File: src/rtl/lcd_raster_scanner.sv
// rtl/lcd_raster_scanner.sv - raster coordinate source merging text pixels into a registered RGB565 stream
//
// Walks x_pixel/y_pixel across a WIDTH x HEIGHT frame, samples the text
// generator's combinational reply, and presents text-or-background colour as
// a registered RGB565 pixel with a valid/ready handshake.
//
// Ports:
//   clock, reset_n             clock and asynchronous active-low reset
//   start                      begins a frame from IDLE
//   x_pixel, y_pixel, text_en  coordinate and enable to the text generator
//   text_pixel, text_active    combinational colour/foreground reply
//   pixel_data, pixel_valid    registered output pixel and its valid flag
//   pixel_ready                downstream accept
//   frame_start, frame_done    single-cycle frame boundary pulses
//   busy                       high while scanning or draining the last pixel

module lcd_raster_scanner #(
    parameter int          WIDTH      = 320,
    parameter int          HEIGHT     = 240,
    parameter logic [15:0] BG_COLOUR  = 16'h0000,
    parameter bit          CONTINUOUS = 1'b0
) (
    input  logic        clock,
    input  logic        reset_n,
    input  logic        start,
    output logic [8:0]  x_pixel,
    output logic [7:0]  y_pixel,
    output logic        text_en,
    input  logic [15:0] text_pixel,
    input  logic        text_active,
    output logic [15:0] pixel_data,
    output logic        pixel_valid,
    input  logic        pixel_ready,
    output logic        frame_start,
    output logic        frame_done,
    output logic        busy
);

    typedef enum logic [1:0] {
        IDLE  = 2'd0,
        SCAN  = 2'd1,
        DRAIN = 2'd2
    } state_t;

    state_t state, state_next;

    logic accept;
    logic load;
    logic x_last;
    logic y_last;

    assign accept = pixel_valid && pixel_ready;
    // The output register is free when empty or being emptied this cycle.
    assign load   = (state == SCAN) && (!pixel_valid || pixel_ready);
    assign x_last = (x_pixel == 9'(WIDTH - 1));
    assign y_last = (y_pixel == 8'(HEIGHT - 1));

    assign text_en = (state == SCAN);
    assign busy    = (state != IDLE);

    always_ff @(posedge clock or negedge reset_n) begin
        if (!reset_n) begin
            state <= IDLE;
        end else begin
            state <= state_next;
        end
    end

    // frame_start/frame_done mark the transition cycle itself, so in
    // continuous mode the end of one frame and start of the next coincide.
    always_comb begin
        state_next  = state;
        frame_start = 1'b0;
        frame_done  = 1'b0;
        case (state)
            IDLE: begin
                if (start) begin
                    state_next  = SCAN;
                    frame_start = 1'b1;
                end
            end
            SCAN: begin
                if (load && x_last && y_last) begin
                    state_next = DRAIN;
                end
            end
            DRAIN: begin
                if (accept) begin
                    frame_done = 1'b1;
                    if (CONTINUOUS) begin
                        state_next  = SCAN;
                        frame_start = 1'b1;
                    end else begin
                        state_next = IDLE;
                    end
                end
            end
            default: begin
                state_next = IDLE;
            end
        endcase
    end

    // Coordinates advance only on a load, so a stalled output also freezes
    // the coordinate the text generator sees. After the last pixel they wrap
    // to 0,0, which is where the next frame begins.
    always_ff @(posedge clock or negedge reset_n) begin
        if (!reset_n) begin
            x_pixel     <= 9'd0;
            y_pixel     <= 8'd0;
            pixel_data  <= 16'd0;
            pixel_valid <= 1'b0;
        end else if (load) begin
            pixel_data  <= text_active ? text_pixel : BG_COLOUR;
            pixel_valid <= 1'b1;
            if (x_last) begin
                x_pixel <= 9'd0;
                y_pixel <= y_last ? 8'd0 : y_pixel + 8'd1;
            end else begin
                x_pixel <= x_pixel + 9'd1;
            end
        end else if (accept) begin
            pixel_valid <= 1'b0;
        end
    end

endmodule

File: config.mk
export PLATFORM = ihp-sg13g2
export DESIGN_NAME = lcd_raster_scanner
export DESIGN_NICKNAME = d
export VERILOG_FILES = /design/src/rtl/lcd_raster_scanner.sv
export SDC_FILE = /design/constraint.sdc
export NUM_CORES = 1
export LEC_CHECK = 0
export ABC_AREA = 1
export BUFFER_PORTS_ARGS = -buffer_cell sg13g2_buf_1
export CAP_MARGIN = 10
export CORE_MARGIN = 22
export CORE_UTILIZATION = 45
export DETAILED_ROUTE_END_ITERATION = 7
export PLACE_DENSITY = 0.76
export SETUP_SLACK_MARGIN = 0.05
export SLEW_MARGIN = 30
export SYNTH_ARGS = -nofsm -noshare
export SYNTH_HDL_FRONTEND = slang
export SYNTH_SLANG_ARGS = --single-unit
File: constraint.sdc
create_clock -name clock -period 1 [get_ports clock]
set_clock_uncertainty 0.05 [all_clocks]
set_input_delay 0.2 -clock clock [delete_from_list [all_inputs] [get_ports clock]]
set_output_delay 0.2 -clock clock [all_outputs]
set_load 0.03 [all_outputs]
After elaboration in Yosys (flattened, before gate mapping)

Cells that the tools add are included.

$add $sub $neg: 2
Equality and inequality tests: 7
Muxes and demuxes: 13
Reductions and logical operators: 11

Operators with widths:

| cell                  | number |
|---|---|
| $mux W16              | 1 |
| $add A9 B1 Y9 const B | 1 |
| $eq A9 B9 Y1 const B  | 1 |
| $mux W9               | 1 |
| $add A8 B1 Y8 const B | 1 |
| $eq A8 B8 Y1 const B  | 1 |
| $mux W8               | 1 |
| $mux W1               | 6 |
| $mux W2               | 3 |
| $pmux W2 S3           | 1 |
| $logic_and A1 B1 Y1   | 4 |
| $ne A2 B2 Y1 const B  | 2 |
| $reduce_bool A2 Y1    | 2 |
| $reduce_and A3 Y1     | 1 |
| $eq A2 B1 Y1 const B  | 1 |
| $eq A2 B2 Y1 const B  | 1 |
| $logic_not A2 Y1      | 1 |
| $ne A2 B1 Y1 const B  | 1 |
| $reduce_and A2 Y1     | 1 |
| $logic_not A1 Y1      | 1 |
| $logic_or A1 B1 Y1    | 1 |

Bits in registers: 36
Input bits: 21
Output and inout port bits: 38
Word-level logic and storage cells: 38

Depth between registers and ports, before layout

Gate-level depths: netlist (run 1).

Word-level depth: 7
Mapped depth: 9
Depth with buffers taken out: 8

Worst setup path before layout (run 1)

OpenSTA, ideal clock, no wires.

Path kind: register -> register
Start point: reg x_pixel[3]
End point: reg y_pixel[3]
Library setup time: 126 ps
Arrival time: 896 ps
Required time: 824 ps
Setup slack: -72 ps
Stages on the path, launching flop included: 7
Buffers on the path: 0
Clock period less this slack: 1072 ps
Cells stage by stage: dfrbpq_1 nand2_1 nor3_2 nand3_1 inv_1 nand2_1 xnor2_1

Longest elaborated chain between the ends: 2

RTL lines:

| element                     | line | text |
|---|---|---|
| start: declaration          | 26   | `output logic [8:0] x_pixel,` |
| start signal: assignment    | 120  | `x_pixel <= x_pixel + 9'd1;` |
| $eq A9 B9 Y1                | 55   | `assign x_last = (x_pixel == 9'(WIDTH - 1));` |
| $reduce_and A2 Y1 (no line) | -    |  |
| end signal: assignment      | 118  | `y_pixel <= y_last ? 8'd0 : y_pixel + 8'd1;` |
| end: declaration            | 27   | `output logic [7:0] y_pixel,` |

No other way between the ends.
A chain may end at the register's enable or synchronous reset.

Worst setup path after layout (run 1)

Start point: reg state[1]
End point: reg y_pixel[2]

Longest elaborated chain between the ends: 3

RTL lines:

| element                     | line | text |
|---|---|---|
| start: declaration          | 45   | `state_t state, state_next;` |
| start signal: assignment    | 65   | `state <= state_next;` |
| $eq A2 B1 Y1                | 54   | `assign load = (state == SCAN) && (!pixel_valid \|\| pixel_ready);` |
| $logic_and A1 B1 Y1         | 54   |  |
| $reduce_and A2 Y1 (no line) | -    |  |

No other way between the ends.

==> impl_metrics.yaml, run 1 <==
critical_path:
  crit_path_end_kind: "flop"
  slowest_delay_ns: 0.20
  critPathTopFamily: "buffers and inverters"
  cp_slowest_cell: "dfrbpq_2"
  crit_buf_inv: 3
  crit_required_ns: 1.04
  path_cells: "inv_4 > nand2_2 > nor2_2 > buf_1 > nand3_1 > buf_2 > o21ai_1"
  cp-start-kind: "flop"
  timing_worst_setup_path_type: "reg2reg"
  cp_max_fo: 5
  cp.arrival_ns: 1.06
sta:
  fmax_ghz: 0.980
  rsz0062_at_grt: "yes"
  slew_violations: 0
  worstMarginPinSlew_ns: 0.228
  finalSetupViolCount: 7
  min_period_over_period_pct: 102
  fin_ws_ns: -0.0205
  relSlewSlack_pct: 90.9
  fin_crit_ns: 1.02
  hold_viol_final: 0
  drv_fanout: 0
global_route:
  antenna_found_initial: 0
  grt_pass1_vias: 1530
  gr-total-overflow: 0
  grt_use_total_pct: 5.59
  grt_max_degree: 9
  grt_pass1_wl_mm: 9.45
flow_run:
  cap_violations: 0
floorplanning:
  die_area_um2: 15800
  io_pins: 59
  core-area_um2: 6480
  dieHeight_um: 126
  start_util_pct: 46.4
  die_w_um: 126
  rows: 21
  tap_cells: 0
detailed_routing:
  first_pass_iters: 4
  dr_total_vias: 1468
  drc: 0
  avgRoutedWirePerCell_um: 21.6
  vias_per_cell: 5.08
  finalWirelength_mm: 6.24
  drt-initial-drc-count: 70
  ant_nets: 0
layout:
  final_layout_size_suffix_gt1_share_pct: 26.3
  finalNetCount: 305
  syn2layout_area_growth_pct: 34.4
  fin_area_um2: 4040
  fill_cells: 352
  diodes: 0
  layoutNonFillerInstCount: 289
clock_tree:
  numCtsBuffers: 9
  cts_tree: "built"
  clk_pin_slew_ns: 0.04
  root_buffer: "buf_4"
  clk_latency_ns: 0.22
  cts_buffer_depth: 2
  cts_sinks: 36
  hold_buffers: 0
  ctsHtreeMaxLevel: 3
synthesis:
  synth_area_leaders: "dfrbpq_1 59%, nand3_1 7.5%, o21ai_1 5.7%"
  ys_seq_area_share_pct: 58.6
  synth_top_area_share_pct: 58.6
  syn_area_per_cell_um2: 16.5
  synthDistinctLibCells: 21
  syn_nets: 203
  synth_cells: 182
  synth-seq-cells: 36
  ys.flop_type: "dfrbpq_1"
  ys_warn_count: 1
  synth_area_um2: 3010
  synth_area_leader_cell: "dfrbpq_1"
placement:
  post-place-ws_ns: -0.0480
  port_buffers: 58
  gp_congestion: 0.548
  placed_area_um2: 3640
  dp_hpwl_mm: 4.73
  dp.cells: 260
outcome:
  status: "finished with violations"
  failed_checks: "setup timing"
worst_hold_path:
  hp-class: "in2reg"
power_and_ir_drop:
  p_leak_nw: 172
  peakVddDrop_uv: 9960
  power_density_nw_per_um2: 969
-- metrics by stage --
stage | utilization (%) | hold slack, ns | setup TNS [ns] | total power, mW
2_1_floorplan | - | 0.238 | 0 | 2.87
3_3_place_gp | 55.9 | 0.229 | -0.177 | 3.14
3_5_place_dp | 56.1 | 0.227 | -0.440 | 3.16
4_1_cts | 61.0 | 0.0834 | 0 | 3.90
5_1_grt | 62.4 | 0.0823 | -1.98 | 4.11
6_report | 62.4 | 0.0942 | -0.0624 | 3.92
-- worst reg2reg max path: stages (launching register included) --
cell and delay (ns):
dfrbpq_2 0.20, inv_4 0.04, nand2_2 0.05, nor2_2 0.11
buf_1 0.10, nand3_1 0.11, buf_2 0.13, o21ai_1 0.09
-- placed cells by master (no fill, tap or decap), drive strengths merged --
cell type / n
nor2: 11
inv: 35
dfrbpq: 36
o21ai: 19
nor2b: 5
xor2: 4
a21oi: 7
nand2b: 3
nand4: 1
nor3: 5
nand3: 25
xnor2: 5
a21o: 1
buf: 108
nand2: 24
-- power breakdown --
group	internal [mW]	switching, mW
Sequential	2.26	0.111
Clock	0.375	0.338
Combinational	0.315	0.519
-- synth_stat cells, types with 2 or more instances --
cell	instances
nand2_1	22
xnor2_1	5
nor2_1	7
nand2b_1	2
nor2b_1	5
o21ai_1	19
nor3_2	2
a21oi_1	7
buf_2	4
xor2_1	4
inv_1	30
dfrbpq_1	36
nor3_1	3
nand2_2	2
nor2_2	4
nand3_1	25
-- final cells by class --
| cell class | instances | area [um2] | share of cell area, % |
|---|---|---|---|
| clock buffer | 12 | 152 | 3.77 |
| clock inverter | 4 | 21.8 | 0.538 |
| inverter | 31 | 183 | 4.53 |
| multi-input combinational | 110 | 1090 | 27.0 |
| sequential | 36 | 1790 | 44.3 |
| timing repair buffer | 96 | 802 | 19.8 |
-- logic make-up after synthesis --
group / after synthesis / share of synthesized area, %
AND/OR/NAND/NOR: 74 / 21.7
buffers and inverters: 36 / 7.12
AO/OA/AOI/OAI: 27 / 8.26
flip-flops: 36 / 58.6
XOR/XNOR: 9 / 4.34
-- final timing paths --
check	startpoint	end	slack (ns)	cells after the start
max	state[1]$_DFFE_PN0P_	y_pixel[2]$_DFFE_PN0P_	-0.02	7
min	text_pixel[2]	pixel_data[2]$_DFFE_PN0P_	0.09	3
max reg2reg	state[1]$_DFFE_PN0P_	y_pixel[2]$_DFFE_PN0P_	-0.02	7
min reg2reg	y_pixel[3]$_DFFE_PN0P_	y_pixel[3]$_DFFE_PN0P_	0.24	1
max in group asynchronous	reset_n	pixel_data[1]$_DFFE_PN0P_	0.26	3
min in group asynchronous	reset_n	pixel_data[13]$_DFFE_PN0P_	0.24	1
-- what timing repair did --
action,in CTS,in global routing
resized for setup,16,24
pin swaps,3,7
setup buffers,12,1
setup endpoints to repair,33,41
-- routing by layer --
metal / GRT usage (%) / wire length [um] / vias up
Metal1: - / - / 818
Metal2: 13.3 / 3220 / 629
Metal3: 9.39 / 2900 / 21
Metal4: 0.120 / 128 / 0
Metal5: 0 / 0 / -
-- state kept, by name, summed over array words and instances (netlist names) --
name,cells
x_pixel,9
state,2
pixel_valid,1
pixel_data,16
y_pixel,8
Power figures use the tool's default switching activity.
==> run 2: changes to the inputs <==
--- a/config.mk
+++ b/config.mk
@@ -11,7 +11,7 @@
 export CORE_MARGIN = 22
 export CORE_UTILIZATION = 45
 export DETAILED_ROUTE_END_ITERATION = 7
-export PLACE_DENSITY = 0.76
+export PLACE_DENSITY_LB_ADDON = 0.25
 export SETUP_SLACK_MARGIN = 0.05
 export SLEW_MARGIN = 30
 export SYNTH_ARGS = -nofsm -noshare
==> run 2 against run 1 <==
Against the previous run:
- the flow still finishes with violations (setup timing)
- sequential share of layout area decreased by 2.8 points
- critical path depth grew 2
- power up 2.0%
- highest routed layer unchanged
- setup slack got worse by 0.026 ns
- critical path type unchanged
- core utilization is 4.1 points higher
- largest power group unchanged
- clock-buffer cell count stayed put
- register-to-register slack lost 0.03 ns
==> impl_metrics.yaml, run 2 (synthesis results as in run 1) <==
outcome:
  status: "finished with violations"
  failed_checks: "setup timing"
layout:
  final_cell_mix: "84 x buf_1, 30 x inv_1, 25 x nand3_1"
  final_layout_size_suffix_gt1_share_pct: 28.6
  largest_reg_flops: 16
  diodes: 0
  fin_area_um2: 4310
  layout_commonest_cell: "buf_1"
  syn2layout_area_growth_pct: 43.3
  finalNetCount: 320
  top_regs: "pixel_data: 16 flops, x_pixel: 9 flops, y_pixel: 8 flops"
  largest-register: "pixel_data"
critical_path:
  cp.arrival_ns: 1.10
  cp-start-kind: "flop"
  crit_required_ns: 1.06
  timing_worst_setup_path_type: "reg2reg"
  cp_max_fo: 8
  crit_path_end_kind: "flop"
detailed_routing:
  vias_per_cell: 4.86
  dr_total_vias: 1477
  first_pass_iters: 4
  ant_nets: 0
  avgRoutedWirePerCell_um: 21.0
  finalWirelength_mm: 6.38
  drt-initial-drc-count: 39
  drc: 0
clock_tree:
  root_buffer: "buf_4"
  hold_buffers: 0
  clk_latency_ns: 0.22
  cts_tree: "built"
  ctsHtreeMaxLevel: 3
  clk_pin_slew_ns: 0.04
  numCtsBuffers: 9
  cts_buffer_depth: 2
  cts_sinks: 36
global_route:
  use_metal3_pct: 8.83
  antenna_found_initial: 0
  grt_use_total_pct: 5.90
  grt.metal4_usage_pct: 0
  gr-total-overflow: 0
  busiest_layer: "Metal2"
  grt_pass1_wl_mm: 10.0
  grt_max_degree: 9
  grt_pass1_vias: 1540
  grt_util_metal2_pct: 15.7
floorplanning:
  die_w_um: 126
  dieHeight_um: 126
  io_pins: 59
  start_util_pct: 46.4
  rows: 21
  tap_cells: 0
  die_area_um2: 15800
  core-area_um2: 6480
power_and_ir_drop:
  p_leak_nw: 164
  p_int_mw: 3.02
  peakVddDrop_uv: 13900
  power_frac_clock_pct: 17.8
  pwr-share-comb_pct: 23.0
  p_sw_uw: 980
  power_density_nw_per_um2: 928
  power_frac_seq_pct: 59.1
  power_switching_share_pct: 24.5
sta:
  hold_viol_final: 0
  fin_crit_ns: 1.05
  finalSetupViolCount: 9
  relSlewSlack_pct: 91.3
  fin_ws_ns: -0.0469
  drv_fanout: 0
  rsz0062_at_grt: "yes"
  fmax_ghz: 0.955
  worstMarginPinSlew_ns: 0.218
  tns_ns: -0.182
  min_period_over_period_pct: 105
  slew_violations: 0
worst_hold_path:
  hp-class: "in2reg"
placement:
  port_buffers: 58
  dp_hpwl_mm: 4.85
  gp_congestion: 0.547
  placed_area_um2: 3720
flow_run:
  cap_violations: 0
-- run 2: changes by cell type in the layout (fill, tap and decap cells not counted), moves of 2 or more --
cell,before,now
buf_1,77,84
buf_4,13,15
buf_2,15,13
nand2_1,14,11
nand2_2,10,13
buf_8,3,11
-- run 2: power by group through the flow --
stage               clock [mW]  sequential (mW)  combinational [mW]
floorplan                    0             2.60               0.270
global placement             0             2.38               0.785
detailed placement           0             2.39               0.793
CTS                      0.733             2.36               0.840
global route             0.799             2.39                1.01
finish                   0.714             2.36               0.921
-- run 2: through the flow --
step           instances  utilization [%]  hold WS (ns)  power (mW)  setup WS [ns]
2_1_floorplan        182                -         0.238        2.87         0.0326
3_3_place_gp         269             57.5         0.226        3.17        -0.0669
3_5_place_dp         269             57.5         0.229        3.18        -0.0928
4_1_cts              300             63.9        0.0814        3.94        -0.0160
5_1_grt              304             66.6        0.0766        4.19         -0.107
6_report             304             66.6        0.0908        4.00        -0.0469
-- run 2: worst paths after layout --
path	startpoint	to	slack, ns	cells past startpoint
max	state[1]$_DFFE_PN0P_	y_pixel[1]$_DFFE_PN0P_	-0.05	9
max in group asynchronous	reset_n	pixel_data[0]$_DFFE_PN0P_	0.40	2
max reg2reg	state[1]$_DFFE_PN0P_	y_pixel[1]$_DFFE_PN0P_	-0.05	9
min in group asynchronous	reset_n	pixel_data[15]$_DFFE_PN0P_	0.22	1
min reg2reg	x_pixel[5]$_DFFE_PN0P_	x_pixel[5]$_DFFE_PN0P_	0.24	1
min	text_pixel[12]	pixel_data[12]$_DFFE_PN0P_	0.09	3
-- run 2: timing repair --
item	in CTS	in global routing
setup endpoints to repair	35	43
gates resized for setup	29	31
pin swaps	8	5
setup buffers	17	6
-- run 2: area by class of cell --
class	count	area, um2
timing repair buffer	111	1050
clock inverter	4	21.8
clock buffer	12	152
sequential	36	1790
multi-input combinational	110	1110
inverter	31	185
fill	328	2170
-- run 2: worst max-delay path, stage by stage (launching register included) --
cell and delay (ns):
dfrbpq_1 0.19, inv_2 0.05, nand2_2 0.06, nor2_2 0.12
nand2_2 0.07, nor2_2 0.07, buf_8 0.09, buf_1 0.08
nand2_2 0.05, xnor2_1 0.10
-- run 2: metal layers --
layer / wire (um) / part of all wire [%] / vias to the layer above
Metal1: - / - / 848
Metal3: 2590 / 41 / 11
Metal4: 38 / 0.60 / 0
Metal5: 0 / 0 / -
Metal2: 3750 / 59 / 618
==> run 3: changes to the inputs <==
==> constraint.sdc (replaced) <==
create_clock -name clock -period 1.3 [get_ports clock]
set_clock_uncertainty 0.05 [all_clocks]
set_input_delay 0.26 -clock clock [delete_from_list [all_inputs] [get_ports clock]]
set_output_delay 0.26 -clock clock [all_outputs]
set_load 0.03 [all_outputs]
==> run 3 against run 2 <==
Against the previous run:
- the flow now finishes without violations
- critical path type is now reg2out
- setup slack improved by 0.23 ns
- routed wire length decreased by 10%
- sequential power decreased by 23%
- clock power decreased by 29%
- sequential share of layout area increased by 6.6 points
- flip-flop and latch count unchanged
- final cell count decreased by 13%
- largest cell class unchanged
==> impl_metrics.yaml, run 3 (synthesis results as in run 1) <==
floorplanning:
  tap_cells: 0
  start_util_pct: 46.4
  core-area_um2: 6480
  die_w_um: 126
  die_area_um2: 15800
  io_pins: 59
  rows: 21
  dieHeight_um: 126
sta:
  fin_crit_ns: 1.11
  rsz0062_at_grt: "no"
  tns_ns: 0
  hold-worst-slack_ns: 0.154
  fin_ws_ns: 0.187
  slew_violations: 0
  fmax_ghz: 0.898
  relSlewSlack_pct: 91.3
  hold_viol_final: 0
  finalSetupViolCount: 0
  min_period_over_period_pct: 85.7
  worstMarginPinSlew_ns: 0.219
  drv_fanout: 0
critical_path:
  cp_max_fo: 3
  cp.arrival_ns: 0.80
  crit_required_ns: 0.99
  timing_worst_setup_path_type: "reg2out"
  crit_path_end_kind: "output port"
  cp-start-kind: "flop"
detailed_routing:
  ant_nets: 0
  avgRoutedWirePerCell_um: 21.6
  drt-initial-drc-count: 90
  finalWirelength_mm: 5.73
  drc: 0
  dr_total_vias: 1389
  first_pass_iters: 4
  vias_per_cell: 5.24
power_and_ir_drop:
  power_density_nw_per_um2: 775
  power_frac_seq_pct: 63.5
  power_frac_clock_pct: 17.9
  p_leak_nw: 191
  p_int_mw: 2.15
  power_mw: 2.84
  pwr-share-comb_pct: 18.6
  power_switching_share_pct: 24.3
  p_sw_uw: 692
  peakVddDrop_uv: 5150
layout:
  syn2layout_area_growth_pct: 21.8
  layout_commonest_cell: "buf_1"
  diodes: 0
  regArea_um2: 1760
  final_cell_mix: "73 x buf_1, 36 x dfrbpq_1, 34 x inv_1"
  fill_cells: 367
  largest-register: "pixel_data"
  postLayoutCoreUtil_pct: 56.6
  multi_input_area_um2: 1030
  top_regs: "pixel_data: 16 flops, x_pixel: 9 flops, y_pixel: 8 flops"
  finalNetCount: 284
  final_layout_size_suffix_gt1_share_pct: 7.92
  largest_reg_flops: 16
global_route:
  grt_pass1_wl_mm: 9.08
  antenna_found_initial: 0
  grt_pass1_vias: 1489
  gr-total-overflow: 0
  grt_use_total_pct: 5.32
  grt_max_degree: 9
clock_tree:
  clk_pin_slew_ns: 0.04
  cts_buffer_depth: 2
  hold_buffers: 0
  numCtsBuffers: 9
  cts_tree: "built"
  root_buffer: "buf_4"
  cts_setup_buffers: 0
  clk_latency_ns: 0.22
  ctsHtreeMaxLevel: 3
  cts_resized: 0
  cts_sinks: 36
placement:
  dp_hpwl_mm: 4.68
  gp_congestion: 0.553
  port_buffers: 58
  post-place-ws_ns: 0.140
outcome:
  status: "completed"
flow_run:
  cap_violations: 0
worst_hold_path:
  hp-class: "in2reg"
==> run 3: per-layer routing <==
layer / global-route usage, % / routed length (um) / vias to the layer above
Metal5: 0 / 0 / -
Metal4: 0 / 59 / 0
Metal3: 8.58 / 2660 / 18
Metal2: 13.3 / 3020 / 599
Metal1: - / - / 772
==> run 3: worst paths after layout <==
path / from / endpoint / slack (ns) / depth (start not counted)
max reg2reg: x_pixel[3]$_DFFE_PN0P_ / y_pixel[6]$_DFFE_PN0P_ / 0.21 / 5
min: text_pixel[1] / pixel_data[1]$_DFFE_PN0P_ / 0.15 / 3
min in group asynchronous: reset_n / x_pixel[2]$_DFFE_PN0P_ / 0.30 / 1
min reg2reg: y_pixel[3]$_DFFE_PN0P_ / y_pixel[3]$_DFFE_PN0P_ / 0.24 / 1
max in group asynchronous: reset_n / pixel_data[2]$_DFFE_PN0P_ / 0.61 / 2
max: state[0]$_DFFE_PN0P_ / frame_start / 0.19 / 4
==> run 3: power by group through the flow <==
stage	sequential [mW]	clock, mW	combinational (mW)
detailed placement	1.83	0	0.539
finish	1.81	0.508	0.528
floorplan	1.97	0	0.198
CTS	1.81	0.524	0.540
global placement	1.82	0	0.534
global route	1.82	0.569	0.578
==> run 3: per-stage QoR <==
stage               std cells  area (um2)
CTS                       265        3670
floorplan                 182        3010
detailed placement        252        3510
global placement          252        3510
finish                    265        3670
global route              265        3670
==> run 3: layout make-up <==
type                       instances  share of cell area, %
timing repair buffer              75                   15.0
multi-input combinational        110                   28.1
clock buffer                       9                   3.56
inverter                          31                   4.65
sequential                        36                   48.1
clock inverter                     4                  0.594
==> run 3: critical path: stages (launching register included) <==
cell and delay (ns):
dfrbpq_1 0.20, inv_1 0.05, nand2_1 0.06, nor2b_1 0.09, buf_1 0.18
